`config.mk`:
```
export PLATFORM = ihp-sg13g2
export DESIGN_NAME = serializer_sched
export DESIGN_NICKNAME = d
export VERILOG_FILES = /design/src/rtl/serializer_sched.sv
export SDC_FILE = /design/constraint.sdc
export NUM_CORES = 1
export LEC_CHECK = 0
export BUFFER_PORTS_ARGS = -buffer_cell sg13g2_buf_2
export CAP_MARGIN = 20
export CORE_MARGIN = 22
export CORE_UTILIZATION = 50
export DETAILED_ROUTE_END_ITERATION = 10
export PLACE_DENSITY = 0.73
export SETUP_SLACK_MARGIN = 0.05
export SLEW_MARGIN = 25
export SYNTH_ARGS = -nofsm -noshare
export SYNTH_HDL_FRONTEND = slang
export SYNTH_SLANG_ARGS = --single-unit
```
`constraint.sdc`:
```
create_clock -name clk -period 3.79 [get_ports clk]
set_clock_uncertainty 0.1 [all_clocks]
set_input_delay 0 -clock clk [delete_from_list [all_inputs] [get_ports clk]]
set_output_delay 0 -clock clk [all_outputs]
set_load 0.02 [all_outputs]
```
`src/rtl/serializer_sched.sv`:
```
// serializer_sched: round-robin scheduler sharing one 13-bit word serializer between
// two sample channels, with strobe spacing and a sync header word per frame.
module serializer_sched #(
    parameter int          N_BITS    = 16,
    parameter int          GAP       = 2,
    parameter int          FRAME_LEN = 8,
    parameter logic [12:0] SYNC_WORD = 13'h0A5A
) (
    input  logic        clk,
    input  logic        rst,
    input  logic        en,
    input  logic [12:0] ch0_data,
    input  logic        ch0_valid,
    input  logic [12:0] ch1_data,
    input  logic        ch1_valid,
    input  logic        ovf_clr,
    output logic [12:0] ser_data,
    output logic        ser_strobe,
    output logic [1:0]  ser_src,
    output logic        frame_start,
    output logic        busy,
    output logic [1:0]  ovf
);
    typedef enum logic [1:0] {S_IDLE, S_STROBE, S_WAIT} state_t;

    localparam logic [5:0] WAIT_LOAD = 6'(N_BITS + GAP - 1);
    localparam logic [7:0] LAST_WORD = 8'(FRAME_LEN - 1);
    localparam logic [1:0] SRC_SYNC  = 2'd2;

    // chX_valid is a one-cycle qualifier with no back-pressure: in the cycle it is
    // offered, a sample is either captured into the holding register or dropped as overflow.
    logic [1:0]  ch_valid;
    logic [12:0] ch_data [2];

    assign ch_valid   = {ch1_valid, ch0_valid};
    assign ch_data[0] = ch0_data;
    assign ch_data[1] = ch1_data;

    state_t      state_q, state_d;
    logic [1:0]  pend_q, pend_d;
    logic [12:0] hold_q [2];
    logic [12:0] hold_d [2];
    logic [1:0]  ovf_q, ovf_d;
    logic [7:0]  word_cnt_q, word_cnt_d;
    logic        sync_done_q, sync_done_d;
    logic        last_grant_q, last_grant_d;
    logic [5:0]  wait_q, wait_d;
    logic [12:0] ser_data_q, ser_data_d;
    logic        ser_strobe_q, ser_strobe_d;
    logic [1:0]  ser_src_q, ser_src_d;
    logic        frame_start_q, frame_start_d;
    logic [1:0]  grant;

    always_comb begin
        state_d       = state_q;
        pend_d        = pend_q;
        hold_d        = hold_q;
        ovf_d         = ovf_clr ? 2'b00 : ovf_q;
        word_cnt_d    = word_cnt_q;
        sync_done_d   = sync_done_q;
        last_grant_d  = last_grant_q;
        wait_d        = wait_q;
        ser_data_d    = ser_data_q;
        ser_strobe_d  = ser_strobe_q;
        ser_src_d     = ser_src_q;
        frame_start_d = frame_start_q;
        grant         = 2'b00;

        case (state_q)
            S_IDLE: begin
                if (en && (pend_q != 2'b00)) begin
                    ser_strobe_d = 1'b1;
                    state_d      = S_STROBE;
                    if ((word_cnt_q == 8'd0) && !sync_done_q) begin
                        ser_data_d    = SYNC_WORD;
                        ser_src_d     = SRC_SYNC;
                        frame_start_d = 1'b1;
                        sync_done_d   = 1'b1;
                    end else begin
                        // On a tie the channel that was not served last wins.
                        if (pend_q[0] && (!pend_q[1] || last_grant_q)) begin
                            grant = 2'b01;
                        end else begin
                            grant = 2'b10;
                        end
                        ser_data_d   = grant[0] ? hold_q[0] : hold_q[1];
                        ser_src_d    = grant[0] ? 2'd0 : 2'd1;
                        last_grant_d = grant[1];
                        pend_d       = pend_q & ~grant;
                    end
                end
            end
            S_STROBE: begin
                ser_strobe_d  = 1'b0;
                frame_start_d = 1'b0;
                wait_d        = WAIT_LOAD;
                state_d       = S_WAIT;
                if (ser_src_q != SRC_SYNC) begin
                    if (word_cnt_q == LAST_WORD) begin
                        word_cnt_d  = 8'd0;
                        sync_done_d = 1'b0;
                    end else begin
                        word_cnt_d = word_cnt_q + 8'd1;
                    end
                end
            end
            S_WAIT: begin
                if (wait_q == 6'd0) begin
                    state_d = S_IDLE;
                end else begin
                    wait_d = wait_q - 6'd1;
                end
            end
            default: state_d = S_IDLE;
        endcase

        // A granted channel has already had its pending bit cleared above, so a
        // sample arriving with its own grant is captured instead of overflowing.
        for (int c = 0; c < 2; c++) begin
            if (ch_valid[c]) begin
                if (!pend_d[c]) begin
                    hold_d[c] = ch_data[c];
                    pend_d[c] = 1'b1;
                end else begin
                    ovf_d[c] = 1'b1;
                end
            end
        end
    end

    always_ff @(posedge clk) begin
        if (rst) begin
            state_q       <= S_IDLE;
            pend_q        <= 2'b00;
            hold_q        <= '{default: '0};
            ovf_q         <= 2'b00;
            word_cnt_q    <= 8'd0;
            sync_done_q   <= 1'b0;
            last_grant_q  <= 1'b1;
            wait_q        <= 6'd0;
            ser_data_q    <= 13'd0;
            ser_strobe_q  <= 1'b0;
            ser_src_q     <= 2'd0;
            frame_start_q <= 1'b0;
        end else begin
            state_q       <= state_d;
            pend_q        <= pend_d;
            hold_q        <= hold_d;
            ovf_q         <= ovf_d;
            word_cnt_q    <= word_cnt_d;
            sync_done_q   <= sync_done_d;
            last_grant_q  <= last_grant_d;
            wait_q        <= wait_d;
            ser_data_q    <= ser_data_d;
            ser_strobe_q  <= ser_strobe_d;
            ser_src_q     <= ser_src_d;
            frame_start_q <= frame_start_d;
        end
    end

    assign ser_data    = ser_data_q;
    assign ser_strobe  = ser_strobe_q;
    assign ser_src     = ser_src_q;
    assign frame_start = frame_start_q;
    assign busy        = (state_q != S_IDLE);
    assign ovf         = ovf_q;

endmodule
```
==> results of run 1 <==
[flip-flops by register name, summed over array words and instances (netlist names), 2 cells and up]
name and cells:
hold_q 26, ser_data 13, word_cnt_q 8, wait_q 6, ovf 2, pend_q 2, ser_src 2, state_q 2
[kinds of logic (layout without fill, tap and decap cells)]
family / Yosys count / after routing
DFF: 65 / 65
other: 1 / 65
muxes: 34 / 34
xor gates and xnor gates: 8 / 8
AOI/OAI and AO/OA: 38 / 38
and+or+nand+nor: 142 / 142
buffers and inverters: 33 / 151
[per-layer routing]
metal	share of wire (%)	wire length (µm)	up-vias	track usage, %
Metal1	-	-	1413	-
Metal2	58	5830	1064	16.6
Metal3	41	4100	27	9.51
Metal4	1.8	184	0	0.0197
Metal5	0	0	-	0
[path summary, 6_finish.rpt]
kind,startpoint,to,slack (ns),cells after the start
min,rst,ser_data[0],0.10,3
min reg2reg,wait_q[5],wait_q[5],0.20,2
max,pend_q[1],hold_q[10],2.13,6
max reg2reg,pend_q[1],hold_q[10],2.13,6
[final cells by class]
| class | count | area share, % |
|---|---|---|
| Sequential cell | 65 | 41.1 |
| Multi-Input combinational cell | 222 | 31.1 |
| Timing Repair Buffer | 105 | 14.7 |
| Tie cell | 65 | 6.09 |
| Clock buffer | 17 | 5.06 |
| Clock inverter | 15 | 1.05 |
| Inverter | 14 | 0.983 |
[cell usage in the layout, fill, tap and decap left out, types with 2 or more instances in the layout]
master         count
a22oi_1            8
nor4_1             5
tiehi             65
nor3_1             7
nand2b_1          14
nand2_1           10
mux2_2             3
nor2b_1           54
and2_1             3
o21ai_1           10
or2_2              2
a221oi_1           6
a21oi_1           12
buf_1             23
nor2_1            31
dlygate4sd3_1     31
mux2_1            31
xnor2_1            7
nand3b_1           2
inv_1             29
buf_8             16
nand3_1            7
dfrbpq_1          65
buf_2             51
[worst max-delay path: cells and delay by family (launching register included)]
family                 cells  cell delay (ns)
buffers and inverters      1             0.25
flip-flops                 1             0.22
AO/OA/AOI/OAI              1             0.23
multiplexers               1             0.21
AND/OR/NAND/NOR            3             0.54
[metrics by stage]
step | instance area (µm²) | instances | worst slack (ns) | total power [mW]
2_1_floorplan | 6310 | 385 | 2.45 | 1.11
3_3_place_gp | 6770 | 440 | 2.17 | 1.14
3_5_place_dp | 6770 | 440 | 2.12 | 1.15
4_1_cts | 7750 | 503 | 2.11 | 1.70
5_1_grt | 7750 | 503 | 2.02 | 1.75
6_report | 7750 | 503 | 2.13 | 1.69
[power groups by stage]
stage	Sequential, mW	Clock, mW	Combinational, mW
final	0.991	0.529	0.167
after global routing	0.994	0.574	0.183
after CTS	0.992	0.542	0.166
after detailed placement	1.00	0	0.146
after global placement	1.00	0	0.143
after floorplan	1.00	0	0.104
==> impl_results.md, run 1 <==
* Final hold viol count at 0
* Count of cell types in the netlist at 33
* Total CTS buffers at 17
* Antenna violation net count after detailed routing at 0
* Clk Latency, worst-skew pair at approximately 0.33 ns
* # hold bufs at CTS at 31
* Simple-Gate Fraction of Synth Area at a little over a fifth
* Failing checks: fanout limit
* P_sw at about 0.29 mW
* Crit path launch type: register
* Sum Neg Setup Slack at 0 ns
* Max-slew violations at 0
* Worst hold slack at approximately 0.1 ns
* Sequential area share after synthesis at 54.4%
* Slowest cell on crit path: buf_1
* Post-CTS Setup Bufs at 0
* Nets at 522
* Cts repair resizes at 0
* Leading area contributor after synthesis: dfrbpq_1
* Number of well taps at 0
* Maximum clock path buffer count at 2
* CTS root buffer: buf_4
* Die Y at 152 µm
* RSZ-0062 raised after global routing: no
* Compound-Gate Fraction of Synth Area at roughly 6.9%
* Initial DRC Count at 98
* I/O pin total at 52
* Hpwl dp at around 7600 µm
* DR pass1 iterations at 4
* Pwr/cell area at between 200 and 250 nW/µm²
* Max-fanout violation count at 1
* Final Cycle Share at 43.9%
* Comb power frac at 9.9%
* Worst-path clk slew at around 0.03 ns
* Crit path DAT at ~1.8 ns
* Synthesized netlist cell count at ~320
* Initial antenna violation count at 0
* Max cap viols at 0
* Synth top area share at about 54%
* Clock share of power at a little under a third
* Largest family of logic cells by synthesized area: simple AND/OR/NAND/NOR gates
* Routed WL per cell at 20.1 µm
* Drt drc at 0
* Global route total overflow at 0
* Min cycle time layout at 1.66 ns
* Count leader, synth: dfrbpq_1
* Syn avg cell area at between 15 and 20 µm²
* Core Area at between 10000 and 15000 µm²
* Synth warnings at 1
* Hold WC Path Type: in -> reg
* CTS tree: built
* Area growth syn-to-layout at 32.5%
* Via density at between 4 and 5
* Critical Path End Type: register
* Required @ worst endpoint at between 3 and 4 ns
* Synth top cells by count: 65 x dfrbpq_1, 54 x nor2b_1, 31 x mux2_1, 31 x nor2_1, 16 x buf_1
* Ant diodes at 0
* Leak at 277 nW
* Vias at roughly 2500
* Vias in the first global route at approximately 2700
* Worst slew pin tran at 0.366 ns
* Synth Flop Type: dfrbpq_1
* Post-synthesis mux area share at between 10% and 20%
* Max VDD drop at around 3.9 mV
* Synth area leaders: dfrbpq_1 54%, mux2_1 9.6%, nor2b_1 8.4%
* F_max at between 0.6 and 0.7 GHz
* Slowest stage delay, CP at ~0.25 ns
* Die ar. at approximately 23000 µm²
* Area of the multi-input gates at 2410 µm²
* Sink Count at 65
* Fill cells at between 500 and 600
* Final setup fails at 0
* First-pass GRT wire length at about 17000 µm
* Aggregate global-route resource usage at under 10%
* Outcome: finished with violations
* Post-synthesis register bit count at 65
* Starting Density at between 50% and 60%
* Mapped Area at between 5000 and 6000 µm²
* Crit Path Class: reg -> reg
* Internal power at 1.40 mW
* Share of cells above drive strength 1 at 15.5%
* Die Wd at around 150 µm
* FP Rows at 28
* Crit-path cells: nor2b_1 -> nand2b_1 -> nand3_1 -> a21oi_2 -> buf_1 -> mux2_1
* Final Wtd Congestion at about 0.49
* Relative slew slack at a little under nine tenths
* Sw frac at approximately 17%
* Sequential power share at 58.8%
* CP max FO at 8
* H-tree levels at 4
* Largest net degree at the start of global routing at 17
* XOR/XNOR Fraction of Synth Area at 1.99%
* Final Core Density at roughly two thirds
* WL final at approximately 10000 µm
* Register area at about 3200 µm²
* I/O Buffers at 51
Power figures use the tool's default switching activity.
==> inputs of run 2 (changes only) <==
- PLACE_DENSITY: 0.73 -> 0.76
- clock period: 3.79 -> 1.41 ns (I/O delays scaled with it)
==> impl_results.md, run 2 (synthesis results as in run 1) <==
* Aggregate global-route resource usage at 6.51% (was 6.31%)
* DR pass1 iterations at 4 (unchanged)
* Routed WL per cell at 20.3 µm (was 20.1 µm)
* Max reg flops at 26 (unchanged)
* Die Wd at 152 µm (unchanged)
* FP Rows at 28 (unchanged)
* Maximum clock path buffer count at 2 (unchanged)
* Area growth syn-to-layout at 34.7% (was 32.5%)
* Initial DRC Count at 96 (was 98)
* Crit path to: hold_q[4] (was hold_q[10])
* RSZ-0062 raised after global routing: yes (was no)
* Final setup fails at 0 (unchanged)
* Relative slew slack at 92.2% (was 85.4%)
* Initial antenna violation count at 0 (unchanged)
* Total CTS buffers at 17 (unchanged)
* Max cap viols at 0 (unchanged)
* Antenna violation net count after detailed routing at 0 (unchanged)
* WL final at 10400 µm (was 10100 µm)
* I/O pin total at 52 (unchanged)
* Pwr Total at 4.56 mW (was 1.69 mW)
* Final hold viol count at 0 (unchanged)
* Largest net degree at the start of global routing at 17 (unchanged)
* Min cycle time layout at 1.28 ns (was 1.66 ns)
* Max-slew violations at 0 (unchanged)
* Top reg by flops: hold_q (unchanged)
* Fill cells at 541 (was 567)
* First-pass GRT wire length at 17100 µm (was 16500 µm)
* Max-fanout violation count at 1 (unchanged)
* Starting Density at 51.2% (unchanged)
* H-tree levels at 4 (unchanged)
* Final Wtd Congestion at 0.511 (was 0.495)
* Clk Latency, worst-skew pair at 0.33 ns (about the same)
* Via density at 5.04 (was 4.98)
* CTS tree: built (unchanged)
* Die ar. at 23200 µm² (unchanged)
* R2R Setup Slk at 0.13 ns (was 2.13 ns)
* Ant diodes at 0 (unchanged)
* Failing checks: fanout limit (unchanged)
* I/O Buffers at 51 (unchanged)
* Outcome: finished with violations (unchanged)
* Placed Cells at 449 (was 440)
* Drt drc at 0 (unchanged)
* Commonest non-fill, non-tap cells in the layout: 65 x dfrbpq_1, 65 x tiehi, 58 x buf_2 (was 65 x dfrbpq_1, 65 x tiehi, 54 x nor2b_1)
* Register-to-Register Path Depth at 6 (unchanged)
* Worst-path clk slew at 0.03 ns (about the same)
* Final Core Density at 68.9% (was 67.8%)
* Worst hold slack at 0.112 ns (was 0.100 ns)
* Number of well taps at 0 (unchanged)
* DRT Metal2 WL at 6000 µm (was 5830 µm)
* Sink Count at 65 (unchanged)
* WHS Path Cells at 3 (unchanged)
* CTS root buffer: buf_4 (unchanged)
* Crit path DAT at 1.40 ns (was 1.78 ns)
* Share of cells above drive strength 1 at 17.3% (was 15.5%)
* Crit path launch type: register (unchanged)
* Vias at 2598 (was 2504)
* Nets at 534 (was 522)
* Metal4 WL at 133 µm (was 184 µm)
* Final std cells w/o fill at 515 (was 503)
* Max VDD drop at 16.0 mV (was 3.89 mV)
* Pwr/cell area at 579 nW/µm² (was 218 nW/µm²)
* Required @ worst endpoint at 1.53 ns (was 3.90 ns)
* Critical Path Start: pend_q[1] (unchanged)
* Die Y at 152 µm (unchanged)
* Hpwl dp at 7790 µm (was 7600 µm)
* WL Metal3 at 4310 µm (was 4100 µm)
* CP max FO at 8 (unchanged)
* Sum Neg Setup Slack at 0 ns (unchanged)
* F_max at 0.780 GHz (was 0.601 GHz)
* Worst slew pin tran at 0.195 ns (was 0.366 ns)
* Hold WC Path Type: in -> reg (unchanged)
* Global route total overflow at 0 (unchanged)
* Launching point of the worst reg2reg path: pend_q[1] (unchanged)
* Worst r2r dst: hold_q[4] (was hold_q[10])
* Leak at 277 nW (about the same)
* Crit Path Class: reg -> reg (unchanged)
* Final Cycle Share at 90.9% (was 43.9%)
* Vias in the first global route at 2799 (was 2724)
* Core Area at 11400 µm² (unchanged)
* Critical Path End Type: register (unchanged)
[run 2: changes by cell type in the layout (fill, tap and decap cells not counted)]
cell / change
a21oi_1: -1
buf_1: +2
buf_4: +3
a21oi_2: +1
buf_2: +7
[run 2: layout make-up]
class / count / area (µm²) / share of cell area (%)
Timing Repair Buffer: 117 / 1260 / 16.0
Clock inverter: 15 / 81.6 / 1.04
Multi-Input combinational cell: 222 / 2410 / 30.7
Tie cell: 65 / 472 / 5.99
Clock buffer: 17 / 392 / 4.97
Inverter: 14 / 76.2 / 0.967
Sequential cell: 65 / 3180 / 40.4
[run 2: stage by stage]
step / setup WS [ns] / cell area (µm²)
floorplan: 0.0694 / 6310
global placement: 0.0906 / 6850
detailed placement: -0.0131 / 6850
CTS: 0.0843 / 7850
global route: 0.0255 / 7880
finish: 0.129 / 7880
[run 2: worst min path at each step]
stage          startpoint          end
2_1_floorplan   ch1_valid    pend_q[1]
3_3_place_gp    ch1_valid    pend_q[1]
3_5_place_dp    ch1_valid    pend_q[1]
4_1_cts               rst  ser_data[2]
5_1_grt               rst  ser_data[2]
6_report              rst  ser_data[2]
[run 2: power by group]
group          internal, mW  switching, mW
clock                 0.886          0.536
combinational         0.260          0.214
sequential             2.62         0.0422
[run 2: metal layers]
metal   global-route usage, %  vias up  share of wire, %
Metal5                      0        -                 0
Metal4                      0        0               1.3
Metal3                   9.97       26                41
Metal2                   16.9     1126                57
Metal1                      -     1446                 -
[run 2: what timing repair did]
item,4_1_cts,5_1_grt
gates resized for setup,0,7
hold endpoints to repair,40,0
hold buffers,31,0
pin swaps,2,1
endpoints found under the setup margin,24,29
setup buffers,2,1
[run 2: critical path: stages, from the launching register on]
cell and delay [ns]:
dfrbpq_1 0.23, nor2b_1 0.15, nand2b_1 0.11, nand3_1 0.12, a21oi_2 0.12, buf_4 0.16, mux2_1 0.17
